**src/rtl/vram_access_sched.sv**
```systemverilog
// vram_access_sched: single-port VRAM arbiter, display reads over FIFO-buffered host writes with a starvation slot.
// Optional VRAM_AUTOINC_EN replaces host_wr_addr_i with an auto-incrementing pointer (loadable via host_ptr_load_i).
module vram_access_sched #(
  parameter int AW = 16,
  parameter int DW = 8,
  parameter int FIFO_DEPTH = 4,
  parameter int STARVE_LIMIT = 64,
  localparam int PW = $clog2(FIFO_DEPTH),
  localparam int LW = PW + 1,
  localparam int SW = $clog2(STARVE_LIMIT + 1)
) (
  input  logic          clk,
  input  logic          rst_n,
  input  logic          host_wr_valid_i,
  output logic          host_wr_ready_o,
  input  logic [AW-1:0] host_wr_addr_i,
  input  logic [DW-1:0] host_wr_data_i,
`ifdef VRAM_AUTOINC_EN
  input  logic          host_ptr_load_i,
`endif
  input  logic          disp_rd_req_i,
  input  logic [AW-1:0] disp_rd_addr_i,
  output logic          disp_rd_grant_o,
  output logic          disp_rd_valid_o,
  output logic [DW-1:0] disp_rd_data_o,
  output logic [AW-1:0] ram_addr_o,
  output logic [DW-1:0] ram_wdata_o,
  output logic          ram_we_o,
  input  logic [DW-1:0] ram_rdata_i,
  output logic [LW-1:0] fifo_level_o,
  output logic          overflow_o
);
  typedef enum logic [1:0] {IDLE, DISP, HOST} state_t;
  state_t        state_q, state_d;
  logic [AW-1:0] fifo_addr_q [FIFO_DEPTH];
  logic [DW-1:0] fifo_data_q [FIFO_DEPTH];
  logic [PW-1:0] wp_q, rp_q;
  logic [LW-1:0] lvl_q, lvl_d;
  logic [SW-1:0] starve_q, starve_d;
  logic [AW-1:0] ram_addr_q, ram_addr_d, wr_addr;
  logic [DW-1:0] ram_wdata_q, ram_wdata_d;
  logic          ram_we_q, rd_valid_q, ovf_q;
  logic          ne, push, pop, force_slot, grant;
`ifdef VRAM_AUTOINC_EN
  logic [AW-1:0] ptr_q;
  assign wr_addr = host_ptr_load_i ? host_wr_addr_i : ptr_q;
  always_ff @(posedge clk or negedge rst_n)
    if (!rst_n) ptr_q <= '0;
    else ptr_q <= push ? wr_addr + AW'(1) : (host_ptr_load_i ? host_wr_addr_i : ptr_q);
`else
  assign wr_addr = host_wr_addr_i;
`endif
  assign ne              = lvl_q != '0;
  assign host_wr_ready_o = lvl_q != LW'(FIFO_DEPTH);
  assign push            = host_wr_valid_i & host_wr_ready_o;
  // a forced slot always pops, so the starve counter can never pass STARVE_LIMIT-1
  assign force_slot      = ne & (starve_q >= SW'(STARVE_LIMIT - 1));
  assign grant           = disp_rd_req_i & ~force_slot;
  assign pop             = ne & (~disp_rd_req_i | force_slot);
  always_comb begin
    state_d     = grant ? DISP : (pop ? HOST : IDLE);
    ram_addr_d  = grant ? disp_rd_addr_i : (pop ? fifo_addr_q[rp_q] : ram_addr_q);
    ram_wdata_d = pop ? fifo_data_q[rp_q] : ram_wdata_q;
    lvl_d       = lvl_q + LW'(push) - LW'(pop);
    starve_d    = (pop | ~ne) ? '0 : starve_q + SW'(1);
  end
  always_ff @(posedge clk)
    if (push) begin
      fifo_addr_q[wp_q] <= wr_addr;
      fifo_data_q[wp_q] <= host_wr_data_i;
    end
  always_ff @(posedge clk or negedge rst_n)
    if (!rst_n) begin
      state_q     <= IDLE;
      ram_addr_q  <= '0;
      ram_wdata_q <= '0;
      ram_we_q    <= 1'b0;
      rd_valid_q  <= 1'b0;
      wp_q        <= '0;
      rp_q        <= '0;
      lvl_q       <= '0;
      starve_q    <= '0;
      ovf_q       <= 1'b0;
    end else begin
      state_q     <= state_d;
      ram_addr_q  <= ram_addr_d;
      ram_wdata_q <= ram_wdata_d;
      ram_we_q    <= pop;
      rd_valid_q  <= state_q == DISP;
      wp_q        <= wp_q + PW'(push);
      rp_q        <= rp_q + PW'(pop);
      lvl_q       <= lvl_d;
      starve_q    <= starve_d;
      ovf_q       <= ovf_q | (host_wr_valid_i & ~host_wr_ready_o);
    end
  assign disp_rd_grant_o = grant;
  assign disp_rd_valid_o = rd_valid_q;
  assign disp_rd_data_o  = ram_rdata_i;
  assign ram_addr_o      = ram_addr_q;
  assign ram_wdata_o     = ram_wdata_q;
  assign ram_we_o        = ram_we_q;
  assign fifo_level_o    = lvl_q;
  assign overflow_o      = ovf_q;
endmodule

```
**config.mk**
```make
export PLATFORM = ihp-sg13g2
export DESIGN_NAME = vram_access_sched
export DESIGN_NICKNAME = d
export VERILOG_FILES = /design/src/rtl/vram_access_sched.sv
export SDC_FILE = /design/constraint.sdc
export NUM_CORES = 1
export LEC_CHECK = 0
export BUFFER_PORTS_ARGS = -buffer_cell sg13g2_buf_1
export CORE_ASPECT_RATIO = 0.6
export CORE_MARGIN = 20
export CORE_UTILIZATION = 52
export CTS_BUF_LIST = sg13g2_buf_8
export CTS_CLUSTER_SIZE = 6
export DETAILED_ROUTE_END_ITERATION = 16
export PLACE_DENSITY_LB_ADDON = 0.2
export RECOVER_POWER = 50
export SLEW_MARGIN = 20
export SYNTH_ARGS = -nofsm -noshare
export SYNTH_HDL_FRONTEND = slang
export SYNTH_SLANG_ARGS = --single-unit
```
**constraint.sdc**
```tcl
create_clock -name clk -period 1.36 [get_ports clk]
set_input_delay 0.204 -clock clk [delete_from_list [all_inputs] [get_ports clk]]
set_output_delay 0.204 -clock clk [all_outputs]
set_load 0.03 [all_outputs]
```
==> out/results.tsv, run 1 <==
stage	metric	value	unit
run_status	outcome	finished with violations	
run_status	violations	fanout limit	
logic_synthesis	synthTopCellsByCount	137 x dfrbpq_1, 104 x mux2_1, 26 x nor2_1	
min_path	min_from	disp_rd_addr_i[11]	
global_routing	grt_usage	0.07723	
detailed_routing	drt_pass1_iterations	4	
logic_synthesis	synth_top_area_cell	dfrbpq_1	
global_routing	gr-total-overflow	0	
detailed_routing	wl_metal2	10.58	mm
timing	drv_slew	0	
logic_synthesis	synthTopCellsByArea	dfrbpq_1 59%, mux2_1 17%, mux4_1 8.0%	
detailed_routing	drc	0	
worst_setup_path	regToRegSetupSlack	0.11	ns
worst_setup_path	crit_required	1.53	ns
logic_synthesis	syn_inst	458	
power	pwr-share-seq	0.514	
timing	finalSetupTns	0	ns
timing	finClkSkew	0.009410	ns
floorplanning	die_h	154.7	um
global_routing	grt_max_degree	17	
finish	utilization	0.6639	
job	cap_violations	0	
timing	rsz0062_at_grt	no	
power	p_sw_frac	0.2310	
floorplanning	die_w	231.1	um
detailed_routing	dr_wl_metal4	165	um
timing	tightestPinTransition	0.2803	ns
floorplanning	core	20890	um2
finish	n_fill_cell	949	
timing	slew_headroom	0.8882	
worst_setup_path	r2r_start	fifo_level_o[2]$_DFF_PN0_	
global_routing	grt_pass1_wl	31.90	mm
clock_network	cts_tree	done	
finish	fin_nets	746	
min_path	min_path_type	input port to flop	
finish	seqCellArea	6719	um2
power	ir_drop	8.424	mV
timing	fmax	800.9	MHz
logic_synthesis	ys.warnings.count	1	
power	p_leak	540.5	nW
logic_synthesis	yosysSeqAreaShare	0.5889	
worst_setup_path	critical_path_class	flop to flop	
worst_setup_path	crit_family	buffers and inverters	
worst_setup_path	crit_path_end_kind	flop	
timing	fin_crit	1.249	ns
timing	drv_fanout	1	
global_routing	antenna_found_initial	0	
floorplanning	core.rowCount	29	
min_path	min_path_cells	3	
clock_network	clk_latency	0.30	ns
logic_synthesis	synth-seq-cells	137	
finish	multiInputGateArea	4044	um2
detailed_routing	num_vias	4086	
worst_setup_path	path_buf_inv	2	
timing	hold_viol	0	
finish	final_cell_count_no_fill	701	
global_routing	grt_pass1_vias	4565	
finish	areaGrowthSynthToFinish	21.68	%
logic_synthesis	synth_top_area_share	0.5889	
detailed_routing	antenna_left	0	
power	power_frac_comb	0.256	
detailed_routing	routed_via_density	5.829	
logic_synthesis	synth.most_common_cell	dfrbpq_1	
worst_setup_path	r2r_cells	5	
power	internal_power	13.20	mW
finish	drive_above_1_share	0.1084	
detailed_routing	metal3_length	9.606	mm
worst_setup_path	slowest_stage	nand2_1	
logic_synthesis	synth.distinct_cells	28	
power	power_frac_clock	0.230	
finish	n_antenna_cell	0	
clock_network	cts-root-buf	buf_8	
worst_setup_path	worstPathCellList	buf_1 -> a21oi_1 -> nand2_1 -> buf_2 -> mux2_1	
clock_network	cts.sinks	137	
detailed_routing	drt_iter0_markers	171	
logic_synthesis	synth-main-ff-cell	dfrbpq_1	
timing	setup_viol	0	
floorplanning	pin_count	92	
clock_network	holdBufCountCts	0	
worst_setup_path	cpPeakStageDelay	0.25	ns
clock_network	cts_max_level	5	
timing	fin_crit_sh	0.9181	
clock_network	cts_buffers	49	
power	power.density	1238	nW/um2
timing	hold_slack	0.07558	ns
worst_setup_path	rr_endpoint	fifo_addr_q[3][3]$_DFFE_PP_	
worst_setup_path	start_kind	flop	
clock_network	cts.path.max_buffers	3	
logic_synthesis	synth_area_per_cell	24.88	um2
placed_design	dp_cells	640	
clock_network	path_clk_slew	0.03	ns
floorplanning	nWellTaps	0	
power	total_power	17.17	mW
placed_design	hpwl	15.76	mm
detailed_routing	routed_wl	20.36	mm
floorplanning	initial_core_util	0.5456	
logic_synthesis	synth_area	11400	um2
placed_design	io_buffers	75	
placed_design	place.gp.congestion	0.4966	
power	switchingPower	3.967	mW
detailed_routing	wl_per_cell	29.04	um
min_path	holdPathEnd	ram_addr_o[11]$_DFFE_PN0P_	
floorplanning	dieArea	35750	um2
worst_setup_path	cp_max_fo	7	
worst_setup_path	cp.arrival	1.42	ns
-- placed cells by master, fill, tap and decap left out --
cell,instances
o21ai_1,5
a22oi_1,2
nand2b_1,1
and2_1,2
or2_1,1
or3_1,1
and4_1,2
inv_1,31
nor2_2,1
nand4_1,2
nor2_1,26
mux4_1,24
nand2_1,24
buf_2,13
buf_4,4
a21oi_1,21
buf_1,112
nor3_1,2
mux2_1,104
xnor2_1,6
dfrbpq_2,4
tiehi,96
buf_8,53
nand3_1,4
a221oi_1,18
nor2b_1,3
and2_2,1
xor2_1,4
a21o_1,1
dfrbpq_1,133
-- registers in the layout, indices dropped and copies added, names as in the netlist --
signal and cells:
fifo_addr_q 64, fifo_data_q 32, ram_addr_o 16, ram_wdata_o 8
starve_q 6, fifo_level_o 3, rp_q 2, wp_q 2
disp_rd_valid_o 1, overflow_o 1, ram_we_o 1, state_q 1
-- worst min-delay path, stage by stage --
cell	delay, ns
buf_1	0.05
inv_1	0.03
a221oi_1	0.06
-- through the flow --
stage / area [um2] / setup WS (ns)
final: 13870 / 0.1114
after global routing: 13870 / 0.006659
after CTS: 13850 / 0.009019
after detailed placement: 12640 / -0.004991
after global placement: 12640 / 0.07662
after floorplan: 12090 / 0.03390
-- worst max-delay path by stage --
| stage | from | end | slack [ns] | depth (start not counted) |
|---|---|---|---|---|
| finish | fifo_level_o[2]$_DFF_PN0_ | fifo_addr_q[3][3]$_DFFE_PP_ | 0.11 | 5 |
| global route | starve_q[3]$_DFF_PN0_ | disp_rd_grant_o | 0.007 | 4 |
| CTS | fifo_level_o[1]$_DFF_PN0_ | ram_addr_o[13]$_DFFE_PN0P_ | 0.009 | 6 |
| detailed placement | fifo_level_o[1]$_DFF_PN0_ | ram_addr_o[14]$_DFFE_PN0P_ | -0.005 | 6 |
| global placement | fifo_level_o[1]$_DFF_PN0_ | ram_addr_o[10]$_DFFE_PN0P_ | 0.08 | 6 |
| floorplan | fifo_level_o[1]$_DFF_PN0_ | fifo_addr_q[2][0]$_DFFE_PP_ | 0.03 | 9 |
-- repair_timing --
action,CTS,global route
hold endpoints to repair,0,0
gates resized for setup,2,8
setup buffers,0,3
pin swaps,0,2
endpoints found under the setup margin,1,22
-- routing by layer --
layer / vias up / track usage / part of all wire
Metal1: 2153 / - / -
Metal2: 1894 / 0.1794 / 0.52
Metal3: 39 / 0.1345 / 0.47
Metal4: 0 / 0 / 0.0081
Metal5: - / 0 / 0
-- final cells by class --
type	instances	area share
clock buffers	49	0.08334
repair buffers	133	0.07811
inverters	22	0.008635
tie cells	96	0.05024
clock inverters	9	0.003533
multi-input cells	255	0.2916
flip-flops and latches	137	0.4845
-- power groups by stage --
stage               Clock (mW)  Sequential (mW)  Combinational, mW
finish                    3.96             8.83               4.39
global route              4.18             8.98               4.72
CTS                       3.99             8.85               4.43
detailed placement           0             8.89               4.41
global placement             0             8.84               4.33
floorplan                    0             8.92               3.24
-- kinds of logic (layout without fill, tap and decap cells) --
kind of cell | after synthesis | count (layout) | synth area share
DFF | 137 | 137 | 0.5889
muxes | 128 | 128 | 0.2458
and+or+nand+nor | 70 | 70 | 0.04951
buffers and inverters | 65 | 213 | 0.05572
AOI/OAI and AO/OA | 47 | 47 | 0.04664
xor gates and xnor gates | 10 | 10 | 0.01274
other | 1 | 96 | 0.0006368
Note: power is estimated with default switching activity, not from simulation.
==> run 2, diff against run 1 <==
clock period = 1.45 ns   (was 1.36 ns; I/O delays follow)
==> run 2 against run 1 <==
Effect of this change: the run still ends with fanout limit unresolved; sequential share of layout area is 0.39 points lower; via count is 2.0% higher; clock power is 6.1% lower; final cell count is 0.71% higher; flip-flop and latch count stayed put; worst setup slack worse by 0.016 ns; global-route usage is 0.29 points higher; hold slack better by 0.018 ns; total power is 5.6% lower; first-iteration DRC count is 8.2% lower; highest routed layer unchanged.
==> out/results.tsv, run 2 (same netlist as run 1, synthesis figures left out) <==
stage	metric	value	unit	change
run_status	outcome	finished with violations		unchanged
run_status	violations	fanout limit		unchanged
worst_setup_path	worstPathCellList	buf_1 -> or3_1 -> nand3_1 -> and2_2 -> buf_4		was buf_1 -> a21oi_1 -> nand2_1 -> buf_2 -> mux2_1
worst_setup_path	r2r_start	fifo_level_o[1]$_DFF_PN0_		was fifo_level_o[2]$_DFF_PN0_
finish	layout_commonest_cell	dfrbpq_1		unchanged
detailed_routing	routed_via_density	5.904		was 5.829
worst_setup_path	start_kind	flop		unchanged
placed_design	postPlaceCellArea	12690	um2	was 12640 um2
global_routing	grt_max_degree	17		unchanged
finish	utilization	0.6685		was 0.6639
power	power_frac_comb	0.261		was 0.256
detailed_routing	drt_iter0_markers	157		was 171
timing	finClkSkew	0.008594	ns	was 0.009410 ns
worst_setup_path	slowest_stage	or3_1		was nand2_1
finish	largest_reg_flops	64		unchanged
global_routing	grt_pass1_wl	33.13	mm	was 31.90 mm
worst_setup_path	crit_path_end_kind	primary output		was flop
clock_network	holdBufCountCts	0		unchanged
detailed_routing	wl_per_cell	29.80	um	was 29.04 um
timing	fmax	738.2	MHz	
detailed_routing	num_vias	4168		was 4086
floorplanning	core.rowCount	29		unchanged
timing	fin_crit	1.355	ns	
timing	fin_crit_sh	0.9343		
timing	setup_viol	0		unchanged
job	cap_violations	0		unchanged
power	p_sw_frac	0.2333		was 0.2310
worst_setup_path	r2r_cells	6		was 5
timing	finalSetupTns	0	ns	unchanged
detailed_routing	antenna_left	0		unchanged
timing	drv_slew	0		unchanged
worst_setup_path	crit_family	simple AND/OR/NAND/NOR gates		was buffers and inverters
global_routing	gr-total-overflow	0		unchanged
clock_network	clk_latency	0.30	ns	about the same
finish	drive_above_1_share	0.1105		was 0.1084
timing	slew_headroom	0.8816		was 0.8882
clock_network	cts.path.max_buffers	3		unchanged
global_routing	antenna_found_initial	0		unchanged
placed_design	place.gp.congestion	0.4969		was 0.4966
detailed_routing	drt_pass1_iterations	4		unchanged
power	p_leak	531.8	nW	was 540.5 nW
timing	tightestPinTransition	0.2968	ns	was 0.2803 ns
power	switchingPower	3.781	mW	was 3.967 mW
detailed_routing	wl_metal2	10.91	mm	was 10.58 mm
min_path	min_path_type	input port to flop		unchanged
timing	drv_fanout	1		unchanged
floorplanning	nWellTaps	0		unchanged
detailed_routing	dr_wl_metal4	355	um	was 165 um
floorplanning	initial_core_util	0.5456		unchanged
finish	final_cell_mix	137 x dfrbpq_1, 113 x buf_1, 104 x mux2_1, 96 x tiehi, 55 x buf_8		was 133 x dfrbpq_1, 112 x buf_1, 104 x mux2_1, 96 x tiehi, 53 x buf_8
finish	design_area	13960	um2	was 13870 um2
detailed_routing	routed_wl	21.04	mm	was 20.36 mm
power	pwr-share-seq	0.509		was 0.514
clock_network	cts_tree	done		unchanged
worst_setup_path	cp.arrival	1.14	ns	was 1.42 ns
finish	fin_nets	751		was 746
floorplanning	die_w	231.1	um	unchanged
clock_network	cts_buffers	49		unchanged
finish	areaGrowthSynthToFinish	22.53	%	was 21.68%
finish	n_antenna_cell	0		unchanged
min_path	holdPathEnd	ram_addr_o[9]$_DFFE_PN0P_		was ram_addr_o[11]$_DFFE_PN0P_
placed_design	io_buffers	75		unchanged
power	ir_drop	8.949	mV	was 8.424 mV
power	power.density	1161	nW/um2	was 1238 nW/um2
power	internal_power	12.43	mW	was 13.20 mW
global_routing	grt_pass1_vias	4638		was 4565
finish	final_cell_count_no_fill	706		was 701
detailed_routing	drc	0		unchanged
min_path	min_path_cells	3		unchanged
min_path	min_from	disp_rd_addr_i[9]		was disp_rd_addr_i[11]
worst_setup_path	cp_max_fo	7		unchanged
clock_network	path_clk_slew	0.03	ns	about the same
global_routing	grt_usage	0.08009		was 0.07723
clock_network	cts-root-buf	buf_8		unchanged
worst_setup_path	rr_endpoint	fifo_data_q[1][1]$_DFFE_PP_		was fifo_addr_q[3][3]$_DFFE_PP_
power	power_frac_clock	0.230		about the same
floorplanning	pin_count	92		unchanged
timing	hold_viol	0		unchanged
worst_setup_path	path_buf_inv	2		unchanged
worst_setup_path	critical_path_class	flop to primary output		was flop to flop
worst_setup_path	crit_required	1.23	ns	was 1.53 ns
floorplanning	core	20890	um2	unchanged
clock_network	cts_max_level	5		unchanged
floorplanning	die_h	154.7	um	unchanged
clock_network	cts.sinks	137		unchanged
placed_design	dp_cells	638		was 640
worst_setup_path	regToRegSetupSlack	0.13	ns	was 0.11 ns
placed_design	hpwl	15.78	mm	was 15.76 mm
detailed_routing	metal3_length	9.774	mm	was 9.606 mm
finish	top_register	fifo_addr_q		unchanged
worst_setup_path	cpPeakStageDelay	0.20	ns	was 0.25 ns
floorplanning	dieArea	35750	um2	unchanged
## run 2: routing by layer
metal | GRT usage | share of wire
Metal5 | 0 | 0
Metal4 | 0 | 0.017
Metal3 | 0.1336 | 0.46
Metal2 | 0.1939 | 0.52
## run 2: worst register-to-register path: stages, from the launching register on
cell and delay (ns):
dfrbpq_1 0.17, buf_1 0.16, nor2_1 0.08, a21oi_1 0.16, nor2b_1 0.20, buf_1 0.22
mux2_1 0.20
## run 2: how the worst max path moves through the flow
stage | from | endpoint | cells past startpoint
4_1_cts | fifo_level_o[1]$_DFF_PN0_ | disp_rd_grant_o | 5
3_5_place_dp | fifo_level_o[0]$_DFF_PN0_ | fifo_data_q[2][0]$_DFFE_PP_ | 6
2_1_floorplan | fifo_level_o[1]$_DFF_PN0_ | fifo_addr_q[2][0]$_DFFE_PP_ | 9
6_report | fifo_level_o[1]$_DFF_PN0_ | disp_rd_grant_o | 5
3_3_place_gp | fifo_level_o[1]$_DFF_PN0_ | fifo_addr_q[0][3]$_DFFE_PP_ | 7
5_1_grt | starve_q[0]$_DFF_PN0_ | disp_rd_grant_o | 4
## run 2: power by group through the flow
stage / Combinational [mW] / Clock (mW) / Sequential (mW)
after floorplan: 3.04 / 0 / 8.36
after global placement: 4.11 / 0 / 8.24
after detailed placement: 4.22 / 0 / 8.29
after CTS: 4.25 / 3.74 / 8.26
after global routing: 4.56 / 3.93 / 8.40
final: 4.24 / 3.72 / 8.25
## run 2: stage by stage
step	setup slack [ns]	hold WS, ns	total power [mW]
6_report	0.09533	0.09328	16.21
5_1_grt	-0.006980	0.07917	16.88
4_1_cts	0.004684	0.08378	16.26
3_5_place_dp	0.07247	0.2393	12.51
3_3_place_gp	0.1872	0.2320	12.35
2_1_floorplan	0.1239	0.2464	11.40
## run 2: final cells by class
type                    count  area, um2
clock buffers              49       1156
clock inverters             9      48.99
fillers                   955       6926
inverters                  22      119.8
multi-input cells         255       4053
flip-flops and latches    137       6711
tie cells                  96      696.7
repair buffers            138       1178
## run 2: repair_timing
action | 4_1_cts | 5_1_grt
pin swaps | 1 | 2
endpoints found under the setup margin | 1 | 27
setup buffers | 0 | 10
resized for setup | 3 | 3
==> run 3, diff against run 2 <==
RECOVER_POWER = not set   (was 50)
==> run 3 against run 2 <==
Effect of this change: the flow still finishes with violations (fanout limit); fmax shrank 0.20%; non-clock buffer count stayed put; sequential share of layout area decreased by 0.12 points; clock power about the same; register-to-register slack is essentially flat; first-iteration DRC count is 1.9% higher; critical path depth did not move; critical endpoint unchanged; global-route usage unchanged.
==> out/results.tsv, run 3 (same netlist as run 1, synthesis figures left out) <==
stage	metric	value	unit	change
detailed_routing	metal3_length	9.717	mm	was 9.774 mm
placed_design	place_ws	0.07247	ns	unchanged
clock_network	cts.sinks	137		unchanged
global_routing	grt_max_degree	17		unchanged
placed_design	dp_cells	638		unchanged
finish	utilization	0.6701		was 0.6685
detailed_routing	routed_wl	21.04	mm	about the same
clock_network	cts_max_level	5		unchanged
finish	largest_reg_flops	64		unchanged
job	cap_violations	0		unchanged
placed_design	io_buffers	75		unchanged
timing	setup_viol	0		unchanged
finish	n_fill_cell	951		was 955
global_routing	grt_pass1_wl	33.13	mm	unchanged
run_status	outcome	finished with violations		unchanged
floorplanning	initial_core_util	0.5456		unchanged
finish	final_cell_mix	137 x dfrbpq_1, 110 x buf_1, 104 x mux2_1, 96 x tiehi, 57 x buf_8		was 137 x dfrbpq_1, 113 x buf_1, 104 x mux2_1, 96 x tiehi, 55 x buf_8
detailed_routing	wl_metal2	10.99	mm	was 10.91 mm
timing	fmax	736.7	MHz	was 738.2 MHz
clock_network	cts_buffers	49		unchanged
timing	fin_crit	1.357	ns	was 1.355 ns
floorplanning	die_h	154.7	um	unchanged
worst_setup_path	cp.arrival	1.14	ns	about the same
timing	drv_slew	0		unchanged
power	power.density	1158	nW/um2	was 1161 nW/um2
worst_setup_path	critical_path_class	flop to primary output		unchanged
power	ir_drop	8.948	mV	was 8.949 mV
power	power_frac_clock	0.230		about the same
detailed_routing	wl_per_cell	29.81	um	was 29.80 um
timing	fin_ws	0.09258	ns	was 0.09533 ns
floorplanning	core.rowCount	29		unchanged
finish	layout_commonest_cell	dfrbpq_1		unchanged
floorplanning	core	20890	um2	unchanged
timing	slew_headroom	0.8826		was 0.8816
timing	fin_crit_sh	0.9362		was 0.9343
floorplanning	nWellTaps	0		unchanged
timing	drv_fanout	1		unchanged
clock_network	cts.path.max_buffers	3		unchanged
placed_design	place.gp.congestion	0.4969		unchanged
placed_design	hpwl	15.78	mm	unchanged
power	pwr-share-seq	0.509		about the same
finish	fin_nets	751		unchanged
run_status	violations	fanout limit		unchanged
clock_network	path_clk_slew	0.02	ns	was 0.03 ns
floorplanning	die_w	231.1	um	unchanged
global_routing	antenna_found_initial	0		unchanged
finish	drive_above_1_share	0.1147		was 0.1105
timing	finalSetupTns	0	ns	unchanged
finish	areaGrowthSynthToFinish	22.83	%	was 22.53%
detailed_routing	drc	0		unchanged
detailed_routing	num_vias	4184		was 4168
power	total_power	16.21	mW	about the same
timing	tightestPinTransition	0.2945	ns	was 0.2968 ns
detailed_routing	antenna_left	0		unchanged
timing	finClkSkew	0.008132	ns	was 0.008594 ns
global_routing	gr-total-overflow	0		unchanged
power	internal_power	12.43	mW	about the same
min_path	min_path_type	input port to flop		unchanged
detailed_routing	dr_wl_metal4	310	um	was 355 um
global_routing	grt_usage	0.08009		unchanged
global_routing	grt_pass1_vias	4638		unchanged
timing	hold_viol	0		unchanged
power	switchingPower	3.781	mW	about the same
finish	final_cell_count_no_fill	706		unchanged
clock_network	clk_latency	0.30	ns	about the same
detailed_routing	routed_via_density	5.926		was 5.904
finish	top_register	fifo_addr_q		unchanged
clock_network	cts-root-buf	buf_8		unchanged
worst_setup_path	cp_max_fo	7		unchanged
detailed_routing	drt_pass1_iterations	4		unchanged
worst_setup_path	crit_required	1.23	ns	about the same
worst_setup_path	start_kind	flop		unchanged
floorplanning	dieArea	35750	um2	unchanged
power	p_leak	531.1	nW	was 531.8 nW
worst_setup_path	crit_path_end_kind	primary output		unchanged
worst_setup_path	regToRegSetupSlack	0.13	ns	about the same
clock_network	cts_tree	done		unchanged
floorplanning	pin_count	92		unchanged
power	power_frac_comb	0.262		was 0.261
power	p_sw_frac	0.2332		was 0.2333
detailed_routing	drt_iter0_markers	160		was 157
finish	n_antenna_cell	0		unchanged
run 3: repair_timing:
item | 4_1_cts | 5_1_grt
hold buffers | 0 | 0
setup buffers | 0 | 10
resized for setup | 3 | 3
pin swaps | 1 | 2
endpoints found under the setup margin | 1 | 27
endpoints found under the hold margin | 0 | 0
run 3: power groups by stage:
stage / Sequential (mW) / Combinational, mW / Clock [mW]
after CTS: 8.26 / 4.25 / 3.74
after global routing: 8.40 / 4.56 / 3.93
after detailed placement: 8.29 / 4.22 / 0
after floorplan: 8.36 / 3.04 / 0
final: 8.25 / 4.24 / 3.72
after global placement: 8.24 / 4.11 / 0
run 3: metal layers:
layer   up-vias  global-route usage  share of wire
Metal1     2157                   -              -
Metal2     1952              0.1939           0.52
Metal3       72              0.1336           0.46
Metal4        3                   0          0.015
Metal5        -                   0         0.0011
run 3: final cells by class:
cell class | count | area (um2) | share of cell area
Clock inverter | 9 | 48.99 | 0.003500
Clock buffer | 49 | 1156 | 0.08257
Tie cell | 96 | 696.7 | 0.04977
Inverter | 22 | 119.8 | 0.008555
Multi-Input combinational cell | 255 | 4053 | 0.2896
Sequential cell | 137 | 6711 | 0.4795
Timing Repair Buffer | 138 | 1212 | 0.08658
run 3: worst max-delay path, stage by stage (launching register included):
cell and delay (ns):
dfrbpq_1 0.17, buf_1 0.14, or3_1 0.20, nand3_1 0.06, and2_2 0.15, buf_4 0.13
run 3: metrics by stage:
step	area, um2	hold slack, ns
finish	14000	0.09333
global route	14000	0.07917
CTS	13910	0.08378
detailed placement	12690	0.2393
global placement	12690	0.2320
floorplan	12090	0.2464
run 3: final timing paths:
check / startpoint / endpoint / cells past startpoint
max reg2reg: fifo_level_o[1]$_DFF_PN0_ / fifo_data_q[1][1]$_DFFE_PP_ / 6
max: fifo_level_o[1]$_DFF_PN0_ / disp_rd_grant_o / 5
min in group asynchronous: rst_n / state_q[0]$_DFF_PN0_ / 1
min: disp_rd_addr_i[9] / ram_addr_o[9]$_DFFE_PN0P_ / 3
max in group asynchronous: rst_n / ram_addr_o[6]$_DFFE_PN0P_ / 3
min reg2reg: ram_we_o$_DFF_PN0_ / disp_rd_valid_o$_DFF_PN0_ / 1
